The PDK used here is ASAP7 with modified .lib files: the timing, capacitance and power values were changed, while the .lef, .gds and wire RC files are unchanged. All results below are for the modified .lib, and differ from what the original PDK gives.

--- src/rtl/cofre_pkg.sv ---
// cofre_pkg: shared types and constants for the safe-lock controller.
//   estado_t    : controller state encoding
//   SEG_0..SEG_9: active-low seven-segment patterns {dp,g,f,e,d,c,b,a}
//   lock_cnt_w  : width of the lockout down-counter
//   seg7        : digit (0-9) to segment pattern; anything else blanks
package cofre_pkg;

    typedef enum logic [1:0] {
        ENTRADA   = 2'd0,
        COMPARA   = 2'd1,
        ABERTO    = 2'd2,
        BLOQUEADO = 2'd3
    } estado_t;

    localparam logic [7:0] SEG_0   = 8'hC0;
    localparam logic [7:0] SEG_1   = 8'hF9;
    localparam logic [7:0] SEG_2   = 8'hA4;
    localparam logic [7:0] SEG_3   = 8'hB0;
    localparam logic [7:0] SEG_4   = 8'h99;
    localparam logic [7:0] SEG_5   = 8'h92;
    localparam logic [7:0] SEG_6   = 8'h82;
    localparam logic [7:0] SEG_7   = 8'hF8;
    localparam logic [7:0] SEG_8   = 8'h80;
    localparam logic [7:0] SEG_9   = 8'h90;
    localparam logic [7:0] SEG_OFF = 8'hFF;

    function automatic int lock_cnt_w(input int ciclos);
        return $clog2(ciclos + 1);
    endfunction

    function automatic logic [7:0] seg7(input logic [3:0] v);
        case (v)
            4'd0:    return SEG_0;
            4'd1:    return SEG_1;
            4'd2:    return SEG_2;
            4'd3:    return SEG_3;
            4'd4:    return SEG_4;
            4'd5:    return SEG_5;
            4'd6:    return SEG_6;
            4'd7:    return SEG_7;
            4'd8:    return SEG_8;
            4'd9:    return SEG_9;
            default: return SEG_OFF;
        endcase
    endfunction

endpackage

--- src/rtl/comparador_digito.sv ---
// comparador_digito: compares one entered digit against one stored digit.
//   a, b       : digits to compare
//   igual      : |a-b| == 0
//   dentro_tol : |a-b| <= TOLERANCE
module comparador_digito #(
    parameter int WIDTH     = 4,
    parameter int TOLERANCE = 3
) (
    input  logic [WIDTH-1:0] a,
    input  logic [WIDTH-1:0] b,
    output logic             igual,
    output logic             dentro_tol
);

    logic [WIDTH:0]   sub;
    logic [WIDTH-1:0] dif;

    // One extra bit so the borrow tells us which operand was larger.
    assign sub        = {1'b0, a} - {1'b0, b};
    assign dif        = sub[WIDTH] ? WIDTH'(-sub) : sub[WIDTH-1:0];
    assign igual      = (dif == '0);
    assign dentro_tol = (32'(dif) <= 32'(TOLERANCE));

endmodule

--- src/rtl/cofre_controlador.sv ---
// cofre_controlador: sequential safe-lock controller.
//   clk, reset_n      : clock, synchronous active-low reset
//   senha             : stored code, digit 0 in the MSB field
//   digito/_valido    : one entered digit per strobe
//   fechar            : relock request while open
//   led0/led1/led2    : open / near miss / wrong
//   bloqueado         : lockout in progress
//   display           : active-low attempts-left digit
// Build option: COFRE_DISPLAY_EN enables the seven-segment decoder;
// without it display is held at 8'hFF.
module cofre_controlador
    import cofre_pkg::*;
#(
    parameter int WIDTH          = 4,
    parameter int DIGITS         = 4,
    parameter int TOLERANCE      = 3,
    parameter int MAX_TENTATIVAS = 3,
    parameter int LOCKOUT_CYCLES = 1000
) (
    input  logic                    clk,
    input  logic                    reset_n,
    input  logic [DIGITS*WIDTH-1:0] senha,
    input  logic [WIDTH-1:0]        digito,
    input  logic                    digito_valido,
    input  logic                    fechar,
    output logic                    led0,
    output logic                    led1,
    output logic                    led2,
    output logic                    bloqueado,
    output logic [7:0]              display
);

    localparam int IW = (DIGITS > 1) ? $clog2(DIGITS) : 1;
    localparam int CW = lock_cnt_w(LOCKOUT_CYCLES);
    localparam logic [3:0] MAX_T = 4'(MAX_TENTATIVAS);
`ifdef COFRE_DISPLAY_EN
    localparam logic [7:0] DISP_RST = seg7(MAX_T);
`else
    localparam logic [7:0] DISP_RST = SEG_OFF;
`endif

    estado_t                        estado, estado_n;
    logic [IW-1:0]                  idx, idx_n;
    logic [DIGITS-1:0][WIDTH-1:0]   buffer, buffer_n;
    logic [3:0]                     falhas, falhas_n;
    logic [CW-1:0]                  cnt, cnt_n;
    logic                           led0_n, led1_n, led2_n, bloq_n;
    logic [7:0]                     display_n;

    logic [DIGITS-1:0]              igual, dentro_tol;
    logic                           todos_iguais, todos_tol;

    // buffer[i] holds entered digit i; stored digit i sits MSB-first in senha.
    for (genvar i = 0; i < DIGITS; i++) begin : g_cmp
        comparador_digito #(
            .WIDTH     (WIDTH),
            .TOLERANCE (TOLERANCE)
        ) u_cmp (
            .a          (buffer[i]),
            .b          (senha[(DIGITS-1-i)*WIDTH +: WIDTH]),
            .igual      (igual[i]),
            .dentro_tol (dentro_tol[i])
        );
    end

    assign todos_iguais = &igual;
    assign todos_tol    = &dentro_tol;

    always_comb begin
        estado_n = estado;
        idx_n    = idx;
        buffer_n = buffer;
        falhas_n = falhas;
        cnt_n    = cnt;
        led0_n   = led0;
        led1_n   = led1;
        led2_n   = led2;
        bloq_n   = bloqueado;
        case (estado)
            ENTRADA: begin
                if (digito_valido) begin
                    buffer_n[idx] = digito;
                    if (idx == '0) begin
                        led1_n = 1'b0;
                        led2_n = 1'b0;
                    end
                    if (idx == IW'(DIGITS - 1)) begin
                        idx_n    = '0;
                        estado_n = COMPARA;
                    end else begin
                        idx_n = idx + 1'b1;
                    end
                end
            end
            COMPARA: begin
                if (todos_iguais) begin
                    led0_n   = 1'b1;
                    falhas_n = '0;
                    estado_n = ABERTO;
                end else begin
                    if (todos_tol) led1_n = 1'b1;
                    else           led2_n = 1'b1;
                    falhas_n = falhas + 4'd1;
                    if (falhas_n == MAX_T) begin
                        estado_n = BLOQUEADO;
                        bloq_n   = 1'b1;
                        cnt_n    = CW'(LOCKOUT_CYCLES - 1);
                    end else begin
                        estado_n = ENTRADA;
                    end
                end
            end
            ABERTO: begin
                // digito_valido is ignored here, so fechar always wins.
                if (fechar) begin
                    led0_n   = 1'b0;
                    estado_n = ENTRADA;
                end
            end
            BLOQUEADO: begin
                // Counter loaded with L-1 on entry: exit on the L-th edge.
                if (cnt == '0) begin
                    falhas_n = '0;
                    led1_n   = 1'b0;
                    led2_n   = 1'b0;
                    bloq_n   = 1'b0;
                    estado_n = ENTRADA;
                end else begin
                    cnt_n = cnt - 1'b1;
                end
            end
            default: estado_n = ENTRADA;
        endcase

        // Derived from next-state values so it moves with the fail counter.
`ifdef COFRE_DISPLAY_EN
        display_n = (estado_n == BLOQUEADO) ? SEG_0 : seg7(MAX_T - falhas_n);
`else
        display_n = SEG_OFF;
`endif
    end

    always_ff @(posedge clk) begin
        if (!reset_n) begin
            estado    <= ENTRADA;
            idx       <= '0;
            buffer    <= '0;
            falhas    <= '0;
            cnt       <= '0;
            led0      <= 1'b0;
            led1      <= 1'b0;
            led2      <= 1'b0;
            bloqueado <= 1'b0;
            display   <= DISP_RST;
        end else begin
            estado    <= estado_n;
            idx       <= idx_n;
            buffer    <= buffer_n;
            falhas    <= falhas_n;
            cnt       <= cnt_n;
            led0      <= led0_n;
            led1      <= led1_n;
            led2      <= led2_n;
            bloqueado <= bloq_n;
            display   <= display_n;
        end
    end

endmodule

--- config.mk ---
export PLATFORM = asap7
export DESIGN_NAME = cofre_controlador
export DESIGN_NICKNAME = d
export VERILOG_FILES = /design/src/rtl/cofre_pkg.sv /design/src/rtl/comparador_digito.sv /design/src/rtl/cofre_controlador.sv
export SDC_FILE = /design/constraint.sdc
export NUM_CORES = 1
export LEC_CHECK = 0
export ABC_AREA = 1
export BUFFER_PORTS_ARGS = -buffer_cell BUFx4_ASAP7_75t_R
export CORE_UTILIZATION = 60
export CORNER = TC
export DETAILED_ROUTE_END_ITERATION = 12
export PLACE_DENSITY = 0.88
export SKIP_LAST_GASP = 1
export SLEW_MARGIN = 20
export SYNTH_ARGS = -nofsm -noshare
export SYNTH_HDL_FRONTEND = slang
export SYNTH_HIERARCHICAL = 1
export SYNTH_MINIMUM_KEEP_SIZE = 0
export SYNTH_SLANG_ARGS = --single-unit
export TC_NLDM_LIB_FILES = /design/modified/asap7sc7p5t_AO_RVT_TT_nldm_211120.lib /design/modified/asap7sc7p5t_INVBUF_RVT_TT_nldm_220122.lib /design/modified/asap7sc7p5t_OA_RVT_TT_nldm_211120.lib /design/modified/asap7sc7p5t_SIMPLE_RVT_TT_nldm_211120.lib /design/modified/asap7sc7p5t_SEQ_RVT_TT_nldm_220123.lib
--- constraint.sdc ---
# times in ps, capacitances in fF
create_clock -name clk -period 520 [get_ports clk]
set_input_delay 104 -clock clk [delete_from_list [all_inputs] [get_ports clk]]
set_output_delay 104 -clock clk [all_outputs]
set_load 2 [all_outputs]
--- asap7_excerpts/config.mk ---
# Some lines of asap7/config.mk
# A value set with ?= is a default, which the design's own settings replace.
export DONT_USE_CELLS          = *x1p*_ASAP7* *xp*_ASAP7*
export DONT_USE_CELLS          += SDF* ICG*
export IO_PLACER_H             ?= M4
export IO_PLACER_V             ?= M5
export MIN_ROUTING_LAYER       ?= M2
export MIN_CLK_ROUTING_LAYER   ?= M4
export MAX_ROUTING_LAYER       ?= M7
--- asap7_excerpts/tech.lef ---
# Some lines of asap7/lef/asap7_tech_1x_201209.lef
LAYER M1
  TYPE ROUTING ;
  DIRECTION VERTICAL ;
  PITCH 0.036 ;
  WIDTH 0.018 ;
END M1
LAYER M2
  TYPE ROUTING ;
  DIRECTION HORIZONTAL ;
  WIDTH 0.018 ;
  PITCH 0.045 0.036 ;
END M2
LAYER M3
  TYPE ROUTING ;
  DIRECTION VERTICAL ;
  PITCH 0.036 ;
  WIDTH 0.018 ;
END M3
LAYER M4
  TYPE ROUTING ;
  DIRECTION HORIZONTAL ;
  PITCH 0.048 ;
  WIDTH 0.024 ;
END M4
LAYER M5
  TYPE ROUTING ;
  DIRECTION VERTICAL ;
  PITCH 0.048 ;
  WIDTH 0.024 ;
END M5
LAYER M6
  TYPE ROUTING ;
  DIRECTION HORIZONTAL ;
  PITCH 0.064 ;
  WIDTH 0.032 ;
END M6
LAYER M7
  TYPE ROUTING ;
  DIRECTION VERTICAL ;
  PITCH 0.064 ;
  WIDTH 0.032 ;
  TYPE ROUTING ;
  DIRECTION VERTICAL ;
END M7
# Some lines of asap7/lef/asap7sc7p5t_28_R_1x_220121a.lef
SITE asap7sc7p5t
  CLASS CORE ;
  SIZE 0.054 BY 0.270 ;
END asap7sc7p5t
--- asap7_excerpts/setRC.tcl ---
# Some lines of asap7/setRC.tcl
# kohm/um and fF/um, for estimates until the routed wires are extracted.
set_layer_rc -layer M2 -resistance 4.62311E-02 -capacitance 1.84542E-01
set_layer_rc -layer M3 -resistance 3.63251E-02 -capacitance 1.53955E-01
set_layer_rc -layer M4 -resistance 2.03083E-02 -capacitance 1.89434E-01
set_layer_rc -layer M5 -resistance 1.93005E-02 -capacitance 1.71593E-01
set_layer_rc -layer M6 -resistance 1.18619E-02 -capacitance 1.76146E-01
set_layer_rc -layer M7 -resistance 1.25311E-02 -capacitance 1.47030E-01
set_wire_rc -signal -resistance 3.23151E-02 -capacitance 1.73323E-01
set_wire_rc -clock -resistance 5.13971E-02 -capacitance 1.44549E-01
--- asap7_excerpts/modified/cells.lib ---
/* Modified .lib (not the original ASAP7 values) */
/* Excerpt of the modified library that the flow read. Cells: for some kinds of gate, the type with
   the most total area after synthesis of the first run. Some cells of the worst setup path after
   layout of the first run are included. Delay tables are given for some arcs of that path, cut to
   the rows and columns near its slews and loads. Of an arc's conditions, only those that set its
   delay on the path are kept. The other tables are samples, cut to their first index points. All
   files have the units and conditions of the first. Other cells, attributes and tables are omitted.
   */
/* /design/modified/asap7sc7p5t_AO_RVT_TT_nldm_211120.lib (modified) */
library (asap7sc7p5t_AO_RVT_TT_nldm_211120) {
  delay_model : table_lookup;
  capacitive_load_unit (1,ff);
  leakage_power_unit : "1pW";
  time_unit : "1ps";
  voltage_unit : "1V";
  nom_voltage : 0.7;
  lu_table_template (delay_template_7x7_x1) {
    variable_1 : input_net_transition;
    variable_2 : total_output_net_capacitance;
  }
  power_lut_template (power_template_7x7_x1) {
    variable_1 : input_transition_time;
    variable_2 : total_output_net_capacitance;
  }
  cell (AOI21x1_ASAP7_75t_R) {
    area : 0.11664;
    leakage_power () {
      value : 54.5924;
    }
    pin (Y) {
      direction : output;
      function : "(!A1 * !B) + (!A2 * !B)";
      max_capacitance : 23.04;
      timing () {
        related_pin : "B";
        timing_sense : negative_unate;
        timing_type : combinational;
        when : "(A1 * !A2)";
        cell_rise (delay_template_7x7_x1) {
          index_1 ("10, 20, 40");
          index_2 ("2.88, 5.76");
          values ( \
            "21.4324, 33.2078", \
            "24.7477, 36.5617", \
            "31.5912, 43.5808" \
          );
        }
      }
      internal_power () {
        related_pin : "B";
        when : "(!A1 * !A2)";
        rise_power (power_template_7x7_x1) {
          index_1 ("5, 10");
          index_2 ("0.36, 0.72");
          values ( \
            "0.26634, 0.270484", \
            "0.260308, 0.265462" \
          );
        }
      }
    }
    pin (A1) {
      direction : input;
      capacitance : 0.956767;
      rise_capacitance : 0.944994;
      fall_capacitance : 0.956767;
    }
    pin (A2) {
      direction : input;
      capacitance : 0.828429;
      rise_capacitance : 0.828429;
      fall_capacitance : 0.82772;
    }
    pin (B) {
      direction : input;
      capacitance : 0.975558;
      rise_capacitance : 0.975558;
      fall_capacitance : 0.973864;
    }
  }
}
/* /design/modified/asap7sc7p5t_INVBUF_RVT_TT_nldm_220122.lib (modified) */
library (asap7sc7p5t_INVBUF_RVT_TT_nldm_211120) {
  lu_table_template (delay_template_7x7_x1) {
    variable_1 : input_net_transition;
    variable_2 : total_output_net_capacitance;
  }
  cell (BUFx2_ASAP7_75t_R) {
    area : 0.0729;
    leakage_power () {
      value : 92.7697;
    }
    pin (Y) {
      direction : output;
      function : "A";
      max_capacitance : 92.16;
    }
    pin (A) {
      direction : input;
      capacitance : 0.496879;
      rise_capacitance : 0.496879;
      fall_capacitance : 0.496834;
    }
  }
  cell (BUFx3_ASAP7_75t_R) {
    area : 0.08748;
    pin (Y) {
      direction : output;
      function : "A";
      max_capacitance : 92.16;
      timing () {
        related_pin : "A";
        timing_sense : positive_unate;
        timing_type : combinational;
        cell_fall (delay_template_7x7_x1) {
          index_1 ("10, 20, 40");
          index_2 ("2.88, 5.76");
          values ( \
            "22.2117, 26.2695", \
            "26.1753, 30.2106", \
            "33.0022, 37.1713" \
          );
        }
      }
    }
    pin (A) {
      direction : input;
      capacitance : 0.585519;
      rise_capacitance : 0.585519;
      fall_capacitance : 0.585496;
    }
  }
  cell (INVx1_ASAP7_75t_R) {
    area : 0.04374;
    leakage_power () {
      value : 33.2532;
    }
    pin (Y) {
      direction : output;
      function : "!A";
      max_capacitance : 46.08;
    }
    pin (A) {
      direction : input;
      capacitance : 0.483544;
      rise_capacitance : 0.483544;
      fall_capacitance : 0.483325;
    }
  }
  cell (INVx4_ASAP7_75t_R) {
    area : 0.08748;
    pin (Y) {
      direction : output;
      function : "!A";
      max_capacitance : 184.32;
      timing () {
        related_pin : "A";
        timing_sense : negative_unate;
        timing_type : combinational;
        cell_fall (delay_template_7x7_x1) {
          index_1 ("20, 40, 80");
          index_2 ("2.88, 5.76, 11.52");
          values ( \
            "13.078, 17.6325, 24.6425", \
            "17.1283, 23.4968, 32.9283", \
            "22.2975, 31.1124, 44.2051" \
          );
        }
      }
    }
    pin (A) {
      direction : input;
      capacitance : 1.82243;
      rise_capacitance : 1.82216;
      fall_capacitance : 1.82243;
    }
  }
}
/* /design/modified/asap7sc7p5t_OA_RVT_TT_nldm_211120.lib (modified) */
library (asap7sc7p5t_OA_RVT_TT_nldm_211120) {
  lu_table_template (delay_template_7x7_x1) {
    variable_1 : input_net_transition;
    variable_2 : total_output_net_capacitance;
  }
  cell (OA21x2_ASAP7_75t_R) {
    area : 0.10206;
    leakage_power () {
      value : 85.3546;
    }
    pin (Y) {
      direction : output;
      function : "(A1 * B) + (A2 * B)";
      max_capacitance : 92.16;
      timing () {
        related_pin : "A1";
        timing_sense : positive_unate;
        timing_type : combinational;
        cell_rise (delay_template_7x7_x1) {
          index_1 ("5, 10, 20");
          index_2 ("1.44, 2.88");
          values ( \
            "34.7076, 40.776", \
            "37.2101, 43.2744", \
            "42.6571, 48.6293" \
          );
        }
      }
    }
    pin (A1) {
      direction : input;
      capacitance : 0.504762;
      rise_capacitance : 0.497902;
      fall_capacitance : 0.504762;
    }
    pin (A2) {
      direction : input;
      capacitance : 0.532251;
      rise_capacitance : 0.531371;
      fall_capacitance : 0.532251;
    }
    pin (B) {
      direction : input;
      capacitance : 0.521115;
      rise_capacitance : 0.521115;
      fall_capacitance : 0.514251;
    }
  }
}
/* /design/modified/asap7sc7p5t_SIMPLE_RVT_TT_nldm_211120.lib (modified) */
library (asap7sc7p5t_SIMPLE_RVT_TT_nldm_211120) {
  lu_table_template (delay_template_7x7_x1) {
    variable_1 : input_net_transition;
    variable_2 : total_output_net_capacitance;
  }
  power_lut_template (power_template_7x7_x1) {
    variable_1 : input_transition_time;
    variable_2 : total_output_net_capacitance;
  }
  cell (AND2x2_ASAP7_75t_R) {
    area : 0.08748;
    leakage_power () {
      value : 91.3695;
    }
    pin (Y) {
      direction : output;
      function : "(A * B)";
      max_capacitance : 92.16;
      timing () {
        related_pin : "A";
        timing_sense : positive_unate;
        timing_type : combinational;
        cell_rise (delay_template_7x7_x1) {
          index_1 ("5, 10, 20");
          index_2 ("1.44, 2.88, 5.76");
          values ( \
            "31.0021, 36.7189, 46.6512", \
            "32.9346, 38.6342, 48.6048", \
            "36.6178, 42.3075, 52.2527" \
          );
        }
      }
    }
    pin (A) {
      direction : input;
      capacitance : 0.376994;
      rise_capacitance : 0.376994;
      fall_capacitance : 0.36668;
    }
    pin (B) {
      direction : input;
      capacitance : 0.410531;
      rise_capacitance : 0.410299;
      fall_capacitance : 0.410531;
    }
  }
  cell (NAND2x1_ASAP7_75t_R) {
    area : 0.08748;
    leakage_power () {
      value : 34.6695;
    }
    pin (Y) {
      direction : output;
      function : "(!A) + (!B)";
      max_capacitance : 46.08;
      timing () {
        related_pin : "A";
        timing_sense : negative_unate;
        timing_type : combinational;
        cell_fall (delay_template_7x7_x1) {
          index_1 ("20, 40");
          index_2 ("0.72, 1.44");
          values ( \
            "14.3595, 17.7402", \
            "17.8502, 22.0173" \
          );
        }
      }
      internal_power () {
        related_pin : "B";
        rise_power (power_template_7x7_x1) {
          index_1 ("5, 10, 20");
          index_2 ("0.72, 1.44");
          values ( \
            "0.199712, 0.207656", \
            "0.191855, 0.198079", \
            "0.184083, 0.188819" \
          );
        }
      }
    }
    pin (A) {
      direction : input;
      capacitance : 0.653521;
      rise_capacitance : 0.653521;
      fall_capacitance : 0.629621;
    }
    pin (B) {
      direction : input;
      capacitance : 0.653618;
      rise_capacitance : 0.652636;
      fall_capacitance : 0.653618;
    }
  }
  cell (NOR2x1_ASAP7_75t_R) {
    area : 0.08748;
    leakage_power () {
      value : 55.8027;
    }
    pin (Y) {
      direction : output;
      function : "(!A * !B)";
      max_capacitance : 46.08;
      timing () {
        related_pin : "B";
        timing_sense : negative_unate;
        timing_type : combinational;
        cell_rise (delay_template_7x7_x1) {
          index_1 ("5, 10, 20, 40");
          index_2 ("0.72, 1.44");
          values ( \
            "11.0969, 15.0699", \
            "13.1132, 17.1847", \
            "16.5752, 21.364", \
            "21.1621, 27.5588" \
          );
        }
      }
    }
    pin (A) {
      direction : input;
      capacitance : 0.811102;
      rise_capacitance : 0.780632;
      fall_capacitance : 0.811102;
    }
    pin (B) {
      direction : input;
      capacitance : 0.823916;
      rise_capacitance : 0.823916;
      fall_capacitance : 0.821915;
    }
  }
  cell (OR3x1_ASAP7_75t_R) {
    area : 0.08748;
    leakage_power () {
      value : 46.4297;
    }
    pin (Y) {
      direction : output;
      function : "(A) + (B) + (C)";
      max_capacitance : 46.08;
      timing () {
        related_pin : "A";
        timing_sense : positive_unate;
        timing_type : combinational;
        cell_rise (delay_template_7x7_x1) {
          index_1 ("5, 10");
          index_2 ("0.72, 1.44");
          values ( \
            "16.3648, 20.1289", \
            "18.4259, 22.1829" \
          );
        }
      }
    }
    pin (A) {
      direction : input;
      capacitance : 0.485037;
      rise_capacitance : 0.485037;
      fall_capacitance : 0.483318;
    }
    pin (B) {
      direction : input;
      capacitance : 0.453511;
      rise_capacitance : 0.444229;
      fall_capacitance : 0.453511;
    }
    pin (C) {
      direction : input;
      capacitance : 0.453745;
      rise_capacitance : 0.443598;
      fall_capacitance : 0.453745;
    }
  }
  cell (TIEHIx1_ASAP7_75t_R) {
    area : 0.04374;
    leakage_power () {
      value : 0.359502;
    }
    pin (H) {
      direction : output;
      function : "1";
    }
  }
  cell (XNOR2x2_ASAP7_75t_R) {
    area : 0.16038;
    leakage_power () {
      value : 94.6148;
    }
    pin (Y) {
      direction : output;
      function : "(A * B) + (!A * !B)";
      max_capacitance : 92.16;
    }
    pin (A) {
      direction : input;
      capacitance : 0.719765;
      rise_capacitance : 0.716611;
      fall_capacitance : 0.719765;
    }
    pin (B) {
      direction : input;
      capacitance : 0.695858;
      rise_capacitance : 0.695858;
      fall_capacitance : 0.61847;
    }
  }
  cell (XOR2x1_ASAP7_75t_R) {
    area : 0.17496;
    pin (Y) {
      direction : output;
      function : "(A * !B) + (!A * B)";
      max_capacitance : 46.08;
      timing () {
        related_pin : "A";
        timing_sense : positive_unate;
        timing_type : combinational;
        when : "!B";
        cell_rise (delay_template_7x7_x1) {
          index_1 ("20, 40");
          index_2 ("1.44, 2.88");
          values ( \
            "38.7683, 47.8091", \
            "45.9582, 54.9843" \
          );
        }
      }
    }
    pin (A) {
      direction : input;
      capacitance : 1.12406;
      rise_capacitance : 1.12406;
      fall_capacitance : 1.11206;
    }
    pin (B) {
      direction : input;
      capacitance : 1.12671;
      rise_capacitance : 1.12671;
      fall_capacitance : 1.09579;
    }
  }
}
/* /design/modified/asap7sc7p5t_SEQ_RVT_TT_nldm_220123.lib (modified) */
library (asap7sc7p5t_SEQ_RVT_TT_nldm_220123) {
  lu_table_template (delay_template_7x7) {
    variable_1 : input_net_transition;
    variable_2 : total_output_net_capacitance;
  }
  power_lut_template (passive_power_template_7x1) {
    variable_1 : input_transition_time;
  }
  cell (DFFHQNx1_ASAP7_75t_R) {
    area : 0.2916;
    leakage_power () {
      value : 149.329;
    }
    pin (QN) {
      direction : output;
      function : "IQN";
      max_capacitance : 46.08;
      timing () {
        related_pin : "CLK";
        timing_sense : non_unate;
        timing_type : rising_edge;
        cell_rise (delay_template_7x7) {
          index_1 ("10, 20, 40, 80");
          index_2 ("1.44, 2.88, 5.76");
          values ( \
            "70.6064, 81.0847, 98.6484", \
            "74.9092, 85.3863, 102.951", \
            "82.0412, 92.5258, 110.085", \
            "91.8461, 102.337, 119.902" \
          );
        }
      }
    }
    pin (CLK) {
      direction : input;
      capacitance : 0.41302;
      rise_capacitance : 0.412786;
      fall_capacitance : 0.41302;
      internal_power () {
        when : "(!D * !QN)";
        fall_power (passive_power_template_7x1) {
          index_1 ("5, 10");
          values ( \
            "0.4935, 0.490548" \
          );
        }
      }
    }
    pin (D) {
      direction : input;
      capacitance : 0.486175;
      rise_capacitance : 0.486175;
      fall_capacitance : 0.483464;
    }
    ff (IQN,IQNN) {
      clocked_on : "CLK";
      next_state : "!D";
    }
  }
}
# results with the modified .lib
# [Use of the excerpt's cells after synthesis of the first run]
[synth_cells_by_type] lib_cell="DFFHQNx1" count=38 area_um2=11.081
[synth_cells_by_type] lib_cell="NAND2x1" count=95 area_um2=8.311
[synth_cells_by_type] lib_cell="AOI21x1" count=58 area_um2=6.765
[synth_cells_by_type] lib_cell="NOR2x1" count=51 area_um2=4.461
[synth_cells_by_type] lib_cell="INVx1" count=88 area_um2=3.849
[synth_cells_by_type] lib_cell="BUFx2" count=13 area_um2=0.948
[synth_cells_by_type] lib_cell="XNOR2x2" count=5 area_um2=0.802
[synth_cells_by_type] lib_cell="XOR2x1" count=4 area_um2=0.700
[synth_cells_by_type] lib_cell="OA21x2" count=6 area_um2=0.612
[synth_cells_by_type] lib_cell="AND2x2" count=5 area_um2=0.437
[synth_cells_by_type] lib_cell="INVx4" count=5 area_um2=0.437
[synth_cells_by_type] lib_cell="OR3x1" count=4 area_um2=0.350
[synth_cells_by_type] lib_cell="TIEHIx1" count=1 area_um2=0.044
[synth_cells_by_type] lib_cell="types not in the excerpt (16)" count=115 area_um2=14.857
[synth_cells_by_type] lib_cell="total" count=488 area_um2=53.654

# [Cell delays on the worst setup path of the routed design of the first run]
# Extracted parasitics: loads include the wires, and delays are computed at the effective capacitance, not at the whole load.
[layout_launch] path_type="flip-flop to flip-flop" launch_clk_at_ps=57.9
[layout_arcs] lib_cell="DFFHQNx1" pins="CLK to QN" edges="rise to rise" wire_delay_in_ps=0.0 in_slew_ps=37.2 output_load_fF=1.80 cell_delay_ps=83.6
[layout_arcs] lib_cell="INVx1" pins="A to Y" edges="rise to fall" wire_delay_in_ps=0.1 in_slew_ps=37.1 output_load_fF=2.17 cell_delay_ps=27.6
[layout_arcs] lib_cell="INVx3" pins="A to Y" edges="fall to rise" wire_delay_in_ps=0.1 in_slew_ps=31.9 output_load_fF=2.43 cell_delay_ps=19.0
[layout_arcs] lib_cell="NOR2x1" pins="B to Y" edges="rise to fall" wire_delay_in_ps=0.2 in_slew_ps=21.3 output_load_fF=1.11 cell_delay_ps=18.4
[layout_arcs] lib_cell="AOI21x1" pins="B to Y" edges="fall to rise" wire_delay_in_ps=0.1 in_slew_ps=19.0 output_load_fF=3.69 cell_delay_ps=27.5
[layout_arcs] lib_cell="INVx4" pins="A to Y" edges="rise to fall" wire_delay_in_ps=0.5 in_slew_ps=41.9 output_load_fF=3.50 cell_delay_ps=18.7
[layout_arcs] lib_cell="AOI21x1" pins="A2 to Y" edges="fall to rise" wire_delay_in_ps=0.2 in_slew_ps=21.2 output_load_fF=1.93 cell_delay_ps=20.3
[layout_arcs] lib_cell="XOR2x1" pins="A to Y" edges="rise to rise" wire_delay_in_ps=0.1 in_slew_ps=28.4 output_load_fF=1.91 cell_delay_ps=44.7
[layout_arcs] lib_cell="NOR2x1" pins="B to Y" edges="rise to fall" wire_delay_in_ps=0.1 in_slew_ps=39.7 output_load_fF=0.69 cell_delay_ps=20.3
[layout_arcs] lib_cell="NAND2x1" pins="B to Y" edges="fall to rise" wire_delay_in_ps=0.0 in_slew_ps=19.8 output_load_fF=1.63 cell_delay_ps=23.5
[layout_arcs] lib_cell="NOR2x1" pins="B to Y" edges="rise to fall" wire_delay_in_ps=0.3 in_slew_ps=30.2 output_load_fF=1.62 cell_delay_ps=24.2
[layout_arcs] lib_cell="BUFx3" pins="A to Y" edges="fall to fall" wire_delay_in_ps=0.1 in_slew_ps=25.9 output_load_fF=3.25 cell_delay_ps=28.6
[layout_arcs] lib_cell="NOR2x1" pins="B to Y" edges="fall to rise" wire_delay_in_ps=0.2 in_slew_ps=13.7 output_load_fF=1.31 cell_delay_ps=17.9
[layout_arcs] lib_cell="INVx1" pins="A to Y" edges="rise to fall" wire_delay_in_ps=0.0 in_slew_ps=35.9 output_load_fF=3.14 cell_delay_ps=32.5
[layout_arcs] lib_cell="NOR2x1" pins="B to Y" edges="fall to rise" wire_delay_in_ps=0.3 in_slew_ps=39.5 output_load_fF=0.74 cell_delay_ps=21.2
[layout_arcs] lib_cell="NAND2x1" pins="A to Y" edges="rise to fall" wire_delay_in_ps=0.1 in_slew_ps=25.0 output_load_fF=1.05 cell_delay_ps=16.9
[layout_arcs] lib_cell="AOI21x1" pins="A1 to Y" edges="fall to rise" wire_delay_in_ps=0.0 in_slew_ps=32.0 output_load_fF=0.57 cell_delay_ps=14.9
[layout_path_end] arrival_ps=520.3 t_required_ps=559.0 path_slack_ps=38.7

# results with the modified .lib
==> results of run 1 <==
==> how the worst min path moves through the flow <==
| stage | start | endpoint | slack [ps] | depth (start not counted) |
|---|---|---|---|---|
| 2_1_floorplan | buffer[4] | buffer[4] | 63 | 1 |
| 3_3_place_gp | buffer[6] | buffer[6] | 65 | 1 |
| 3_5_place_dp | buffer[4] | buffer[4] | 66 | 1 |
| 4_1_cts | buffer[4] | buffer[4] | 64 | 1 |
| 5_1_grt | buffer[4] | buffer[4] | 66 | 1 |
| 6_report | buffer[4] | buffer[4] | 64 | 1 |
==> power breakdown <==
| group | switching [uW] | leakage (uW) | internal, uW |
|---|---|---|---|
| Sequential | 3.37 | 0.00545 | 80.4 |
| Combinational | 52.5 | 0.0205 | 38.7 |
| Clock | 27.6 | 0.000951 | 33.0 |
| Total | 83.5 | 0.0269 | 152 |
==> cell type report <==
| class | count | area, um2 |
|---|---|---|
| Multi-Input combinational cell | 316 | 35.52 |
| Fill cell | 423 | 27.41 |
| Sequential cell | 38 | 11.08 |
| Inverter | 119 | 5.919 |
| Timing Repair Buffer | 29 | 2.931 |
| Tap cell | 68 | 1.983 |
| Clock buffer | 8 | 1.064 |
| Tie cell | 8 | 0.3499 |
==> layout by cell type (no fill, tap or decap) <==
cell	netlist	routed
AO31x2	6	6
AO21x1	13	13
AOI21x1	58	58
NOR2x1	51	51
NOR3x1	5	5
BUFx2	13	5
AND2x2	5	5
AND3x1	3	3
BUFx4	0	27
AOI22x1	8	8
BUFx3	0	2
TIEHIx1	1	8
NAND3x2	1	1
OAI21x1	5	5
XOR2x2	3	3
DFFHQNx1	38	38
XNOR2x2	5	5
INVx2	18	18
NAND2x1	95	95
INVx3	8	8
XOR2x1	4	4
BUFx8	0	1
BUFx16f	0	1
NOR2x2	7	7
NAND3x1	5	5
AOI211x1	18	18
NAND2x2	13	13
OR3x1	4	4
INVx4	5	5
OA21x2	6	6
OR2x2	1	1
INVx1	88	88
BUFx10	0	1
==> per-stage QoR <==
| step | hold slack (ps) | power, uW | std cells | setup slack, ps |
|---|---|---|---|---|
| finish | 63.53 | 235.6 | 586 | 38.68 |
| global route | 66.27 | 244.3 | 586 | 17.05 |
| CTS | 64.24 | 236.4 | 586 | 40.98 |
| detailed placement | 66.27 | 178.4 | 578 | 27.56 |
| global placement | 64.98 | 176.1 | 578 | 32.03 |
| floorplan | 63.23 | 165.9 | 495 | 69.95 |
==> metal layers <==
metal / part of all wire [%] / track usage, % / vias up
M5: 2.9 / 1.990 / 0
M2: 36 / 16.33 / 1930
M6: 0 / 0 / 0
M3: 54 / 18.19 / 120
M4: 6.6 / 1.683 / 27
M1: - / - / 1535
M7: 0 / 0 / -
==> worst max-delay path, stage by stage, from the launching register on <==
cell	delay, ps
DFFHQNx1	84
INVx1	28
INVx3	19
NOR2x1	18
AOI21x1	28
INVx4	19
AOI21x1	20
XOR2x1	45
NOR2x1	20
NAND2x1	24
NOR2x1	24
BUFx3	29
NOR2x1	18
INVx1	33
NOR2x1	21
NAND2x1	17
AOI21x1	15
==> kinds of logic after synthesis <==
family | Yosys count | share of synthesized area (%)
and+or+nand+nor | 190 | 34.89
xor gates and xnor gates | 12 | 3.696
DFF | 38 | 20.65
other | 1 | 0.08152
AOI/OAI and AO/OA | 114 | 27.61
buffers and inverters | 133 | 13.07
==> flip-flops by register name (all words and copies together), names as in the netlist <==
signal,count
led1,1
idx,2
cnt,10
falhas,4
estado,2
bloqueado,1
led0,1
buffer,16
led2,1
==> results.cfg, run 1 <==
[routing]
wl_m4_um = 54
via_per_inst = 6.164
first_iter_violations = 43
wl_m3_um = 439
drt-m2-wl_um = 297
vias = 3612
drt-wirelength-per-cell_um = 1.392
wirelength_um = 816
ant_nets = 0
drcViolationCount = 0
firstDrtPassIters = 3

[sta]
setup_viol = 0
hold_viol = 0
period_share_pct = 92.56
layout_min_cycle_time_ps = 481.3
fin_setup_tns_ps = 0
worst_pin_slew_ps = 123.9
slew_violations = 0
fin_worst_skew_ps = 5.168
slew_headroom_pct = 61.28
rsz0062_at_grt = false
max_freq_mhz = 2078

[job]
cap_violations = 0

[die]
coreArea_um2 = 86.26
initial_core_util_pct = 62.20
ios = 36
num_rows = 34
dieArea_um2 = 131.2
die_w_um = 11.46
chipHeight_um = 11.46

[synth]
syn_avg_cell_area_um2 = 0.1099
yosysWarnings = 36
synth_largest_area_cell = DFFHQNx1
ys_seq_area_share_pct = 20.65
synth_cell_types = 29
synthTopCellsByArea = DFFHQNx1 (21%), NAND2x1 (15%), AOI21x1 (13%)
ys.flop_type = DFFHQNx1
synthTopCellsByCount = NAND2x1 (95), INVx1 (88), AOI21x1 (58)
yosys_register_bits = 38
synth.most_common_cell = NAND2x1
postSynthCellCount = 488
syn_area_um2 = 53.65
synthArstFlopShare_pct = 0
synth_top_area_share_pct = 20.65

[cts]
cts_tree = built
numCtsBuffers = 5
clockBufferDepth = 2
clkTransAtPathRegs_ps = 37
cts_root_buffer = BUFx2
cts_resized = 0
cts_hold_buf = 0
htreeDepth = 2
cts_setup_buffers = 0
insertion_delay_ps = 58
clock_sinks = 38

[finish]
fin_area_um2 = 58.84
drive_above_1_share_pct = 22.20
fin_nets = 541
diodes = 0
final_util_pct = 68.22
syn_to_final_growth_pct = 9.675

[worst_setup_path]
crit_path_end_kind = register
cp.required_ps = 559
r2r-end = falhas[1]
startpoint = buffer[5]
crit_type = reg2reg
r2r-start = buffer[5]
worst_ep_arrival_time_ps = 520
reg2reg_depth = 16
crit_path_start_kind = register
regToRegSetupSlack_ps = 39
path_max_fanout = 4
cp-endpoint = falhas[1]

[placed_design]
dpl_cell_area_um2 = 57.78
dp_hpwl_um = 701.5
port_buffers = 27
gp_congestion = 0.5531

[global_route]
grt_usage_pct = 7.963
grt_pass1_wl_mm = 1.458
grt_pass1_vias = 3609
grt_overflow = 0
grt_max_degree = 27

[run_status]
status = complete, no violations

[power_and_ir_drop]
ir_drop_v = 0.001525
leakagePower_uw = 0.02693
power_density_mw_per_mm2 = 4004

[hold_path]
hp-class = reg2reg
Note: power is estimated with default switching activity, not from simulation.
==> run 2, diff against run 1 <==
ABC_AREA = default   (was 1)
PLACE_DENSITY = 0.89   (was 0.88)
# results with the modified .lib
==> results.cfg, run 2 <==
[placed_design]
dp.cells = 474
port_buffers = 27
dp_hpwl_um = 653.8
gp_congestion = 0.5116

[sta]
period_share_pct = 99.10
slew_violations = 0
fin_worst_skew_ps = 5.436
slew_headroom_pct = 69.33
layout_min_cycle_time_ps = 515.3
rsz0062_at_grt = true
setup_viol = 0
max_freq_mhz = 1941
worst_pin_slew_ps = 98.16
hold_viol = 0

[die]
ios = 36
chipHeight_um = 10.64
die_w_um = 10.64
coreArea_um2 = 71.86
num_rows = 31
dieArea_um2 = 113.1
initial_core_util_pct = 62.28

[global_route]
grt_pass1_wl_mm = 1.373
grt_pass1_vias = 3284
grt_max_degree = 37
grt_overflow = 0
grt_usage_pct = 9.079

[power_and_ir_drop]
ir_drop_v = 0.001705
leakagePower_uw = 0.02797
clkPwrFrac_pct = 18.5
swShare_pct = 33.43
power.internal_uw = 170.3
p_switching_uw = 85.54
p_total_uw = 255.9
power_frac_comb_pct = 45.0
power_frac_seq_pct = 36.5
power_density_mw_per_mm2 = 5016

[worst_setup_path]
cp_top_family = compound AO/OA/AOI/OAI gates
path_cells = INVx2, INVx2, OA211x2, AO211x2, XNOR2x1, AOI211x1, AND4x1, OR4x2, OAI22x1, OA21x2, OA211x2
path_max_fanout = 6
worst-path-buf-inv = 2
startpoint = buffer[12]
crit_path_end_kind = register
crit_path_max_incr_delay_ps = 80
crit_path_start_kind = register
regToRegSetupSlack_ps = 5
cp-endpoint = cnt[5]
reg2reg_depth = 11
r2r-start = buffer[12]
crit_type = reg2reg
crit_cells = 11
r2r-end = cnt[5]
worst_ep_arrival_time_ps = 555
cp.required_ps = 560
cp_slowest_cell = DFFHQNx1

[cts]
clkTransAtPathRegs_ps = 36
insertion_delay_ps = 57
clockBufferDepth = 2
clock_sinks = 38
htreeDepth = 2
cts_root_buffer = BUFx2
numCtsBuffers = 5
cts_tree = built

[finish]
layout_commonest_cell = INVx1
fin_nets = 453
layout_common_cells = INVx1 (46), BUFx3 (42), DFFHQNx1 (38)
syn_to_final_growth_pct = 13.97
final_cells = 492
largest_reg_flops = 16
max_flop_register = buffer
top_regs = buffer: 16 flops, cnt: 10 flops, falhas: 4 flops
drive_above_1_share_pct = 45.12
diodes = 0

[hold_path]
hp-class = reg2reg

[synth]
synthTopCellsByCount = INVx1 (58), DFFHQNx1 (38), BUFx2 (36)
ys.flop_type = DFFHQNx1
synthTopCellsByArea = DFFHQNx1 (25%), OA211x2 (9.1%), BUFx2 (5.9%)
yosysWarnings = 36
synth_top_area_share_pct = 24.76
ys_seq_area_share_pct = 24.76
synth_largest_area_cell = DFFHQNx1
synth_cell_types = 36
postSynthCellCount = 388
syn_avg_cell_area_um2 = 0.1154
synthArstFlopShare_pct = 0
synth.most_common_cell = INVx1
yosys_register_bits = 38
syn_area_um2 = 44.76

[routing]
first_iter_violations = 93
drcViolationCount = 0
wirelength_um = 817
firstDrtPassIters = 2
ant_nets = 0
drt-wirelength-per-cell_um = 1.661
via_per_inst = 6.862
vias = 3376

[run_status]
status = complete, no violations

[job]
cap_violations = 0
==> run 2: cell types whose count changed after synthesis, moves of 23 or more <==
cell     previous run  this run
AOI21x1            58         9
OA211x2             0        35
BUFx2              13        36
NOR2x1             51        11
INVx1              88        58
NAND2x1            95        23
==> run 2: stage by stage <==
step / setup WS, ps / TNS, ps / area, um2 / utilization, % / hold WS [ps]
2_1_floorplan: -16.91 / -36.66 / 45.18 / - / 63.89
3_3_place_gp: -3.943 / -9.297 / 49.28 / 68.57 / 67.08
3_5_place_dp: -13.23 / -42.57 / 49.28 / 68.57 / 66.20
4_1_cts: 1.162 / 0 / 50.07 / 69.67 / 65.24
5_1_grt: -8.465 / -31.40 / 51.02 / 70.99 / 68.97
6_report: 4.681 / 0 / 51.02 / 70.99 / 65.12
==> run 2: what timing repair did <==
action                                  4_1_cts  5_1_grt
hold buffers                                  0        0
pin swaps                                     1        5
gates resized for setup                       0        5
endpoints found under the setup margin        2        6
gates cloned                                  0        0
setup buffers                                 0       10
==> run 2: how the worst min path moves through the flow <==
stage	startpoint	end	slack, ps	cells past startpoint
3_3_place_gp	led1	led1	67	1
4_1_cts	led2	led2	65	1
6_report	led2	led2	65	1
2_1_floorplan	led1	led1	64	1
5_1_grt	led2	led2	69	1
3_5_place_dp	led2	led2	66	1
==> run 2: per-layer routing <==
layer  routed length, um  global-route usage [%]  up-vias
M1                     -                       -     1353
M2                   284                   18.19     1825
M3                   451                   21.23      170
M4                    57                   1.947       28
M5                    24                   2.063        0
M6                     0                       0        0
M7                     0                       0        -
==> run 2: cells by family (layout without fill, tap and decap cells) <==
kind of cell	count (synthesis)	after routing	share of synthesized area, %
xor gates and xnor gates	20	20	7.557
DFF	38	38	24.76
AOI/OAI and AO/OA	105	105	29.77
and+or+nand+nor	112	112	23.03
other	1	8	0.09772
buffers and inverters	112	147	14.79
==> run 2: area by class of cell <==
type,instances,area [um2]
tie,8,0.3499
timing repair buffer,69,6.430
tap,62,1.808
inverter,70,3.543
fill,385,20.85
clock inverter,1,0.04374
sequential,38,11.08
multi-input combinational,237,27.02
clock buffer,7,0.7436
==> run 2: worst register-to-register path, stage delays in order (launching register included) <==
cell	delay (ps)
DFFHQNx1	80
INVx2	21
INVx2	16
OA211x2	66
AO211x2	30
XNOR2x1	21
AOI211x1	16
AND4x1	40
OR4x2	63
OAI22x1	50
OA21x2	54
OA211x2	44
==> run 2: power by group through the flow <==
stage                     registers, uW  logic, uW  clock network [uW]
final                              93.4        115                47.4
after global routing               93.9        121                49.6
after CTS                          93.3        112                47.3
after detailed placement           96.7        112                   0
after global placement             96.5        109                   0
after floorplan                    94.2       95.6                   0
==> run 3, diff against run 2 <==
CORE_ASPECT_RATIO = 1.5   (was default)
# results with the modified .lib
==> results.cfg, run 3 (synthesis gave the netlist of run 2 again) <==
[finish]
fin_nets = 453
diodes = 0
layout_commonest_cell = INVx1
max_flop_register = buffer
syn_to_final_growth_pct = 14.72
top_regs = buffer: 16 flops, cnt: 10 flops, falhas: 4 flops
layout_common_cells = INVx1 (49), BUFx3 (42), DFFHQNx1 (38)
largest_reg_flops = 16
final_util_pct = 71.30
drive_above_1_share_pct = 44.29

[global_route]
grt_max_degree = 37
grt_overflow = 0
grt_pass1_wl_mm = 1.307
grt_pass1_vias = 3254
grt_usage_pct = 8.625

[routing]
via_per_inst = 6.495
firstDrtPassIters = 3
vias = 3280
drcViolationCount = 0
drt-wirelength-per-cell_um = 1.521
ant_nets = 0
first_iter_violations = 77
wirelength_um = 768

[sta]
fin_setup_tns_ps = -10.89
layout_min_cycle_time_ps = 524.4
period_share_pct = 100.8
rsz0062_at_grt = true
setup_viol = 3
hold_viol = 0
worst_pin_slew_ps = 89.20
max_freq_mhz = 1907
slew_violations = 0
fin_worst_skew_ps = 5.281
slew_headroom_pct = 72.12
setup_ws_ps = -4.412

[power_and_ir_drop]
power_density_mw_per_mm2 = 4952
p_total_uw = 254.3
leakagePower_uw = 0.02784
ir_drop_v = 0.001574

[die]
num_rows = 38
chipHeight_um = 12.58
die_w_um = 9.052
dieArea_um2 = 113.9
initial_core_util_pct = 62.15
ios = 36
coreArea_um2 = 72.03

[worst_setup_path]
crit_path_start_kind = register
worst_ep_arrival_time_ps = 563
reg2reg_depth = 11
r2r-start = buffer[4]
path_cells = INVx2, INVx2, OA211x2, AO211x2, XNOR2x1, AOI211x1, AND4x1, OR4x2, OAI22x1, OA21x2, OA211x2
crit_path_max_incr_delay_ps = 80
path_max_fanout = 7
crit_type = reg2reg
cp_slowest_cell = DFFHQNx1
r2r-end = cnt[5]
regToRegSetupSlack_ps = -4
crit_path_end_kind = register
cp.required_ps = 558

[placed_design]
gp_congestion = 0.5746
dp_slack_ps = -21.22
port_buffers = 27
dp_hpwl_um = 643.1

[cts]
clkTransAtPathRegs_ps = 34
numCtsBuffers = 5
cts_hold_buf = 0
clock_sinks = 38
htreeDepth = 2
cts_root_buffer = BUFx2
insertion_delay_ps = 55
cts_tree = built
clockBufferDepth = 2

[hold_path]
whs_path_depth = 1
hp-class = reg2reg
worstHoldStart = led2
min_to = led2

[job]
cap_violations = 0

[run_status]
violations = negative setup slack
status = finished, violations left
run 3: layer usage:
layer  GRT usage [%]  vias to the layer above  routed length, um
M1                 -                     1353                  -
M2             14.98                     1748                236
M3             21.57                      141                453
M4             1.900                       38                 51
M5             2.486                        0                 27
M6                 0                        0                  0
M7                 0                        -                  0
run 3: timing repair:
action / CTS / global route
setup buffers: 1 / 6
endpoints found under the setup margin: 3 / 6
gates resized for setup: 0 / 1
pin swaps: 2 / 4
run 3: area by class of cell:
cell class | instances | area, um2
Inverter | 70 | 3.485
Tie cell | 8 | 0.3499
Tap cell | 76 | 2.216
Sequential cell | 38 | 11.08
Timing Repair Buffer | 69 | 6.430
Clock buffer | 7 | 0.7727
Multi-Input combinational cell | 237 | 27.02
Fill cell | 387 | 20.67
run 3: worst max-delay path by stage:
stage                          start     end  slack, ps  cells after the start
after floorplan           buffer[13]  cnt[5]        -17                     12
after global placement      senha[5]  cnt[7]        -16                     10
after detailed placement    senha[5]  cnt[7]        -21                     10
after CTS                 buffer[12]  cnt[5]        0.6                     11
after global routing      buffer[12]  cnt[5]        -15                     11
final                      buffer[4]  cnt[5]         -4                     11
run 3: critical path, delay by kind of cell, from the launching register on:
kind / cells / cell delay [ps]
AOI/OAI and AO/OA: 6 / 268
xor gates and xnor gates: 1 / 20
DFF: 1 / 80
buffers and inverters: 2 / 38
and+or+nand+nor: 2 / 99
run 3: through the flow:
| step | cell area [um2] | hold WS, ps | instances |
|---|---|---|---|
| global placement | 49.95 | 65.93 | 491 |
| floorplan | 45.18 | 63.89 | 395 |
| CTS | 50.81 | 65.50 | 499 |
| detailed placement | 49.95 | 66.33 | 491 |
| finish | 51.35 | 64.53 | 505 |
| global route | 51.35 | 67.65 | 505 |
run 3: where the power goes:
| group | total (uW) | switching (uW) | internal (uW) |
|---|---|---|---|
| logic | 114 | 52.3 | 61.6 |
| registers | 93.0 | 6.53 | 86.4 |
| clock network | 47.4 | 24.4 | 23.0 |
| total | 254 | 83.2 | 171 |
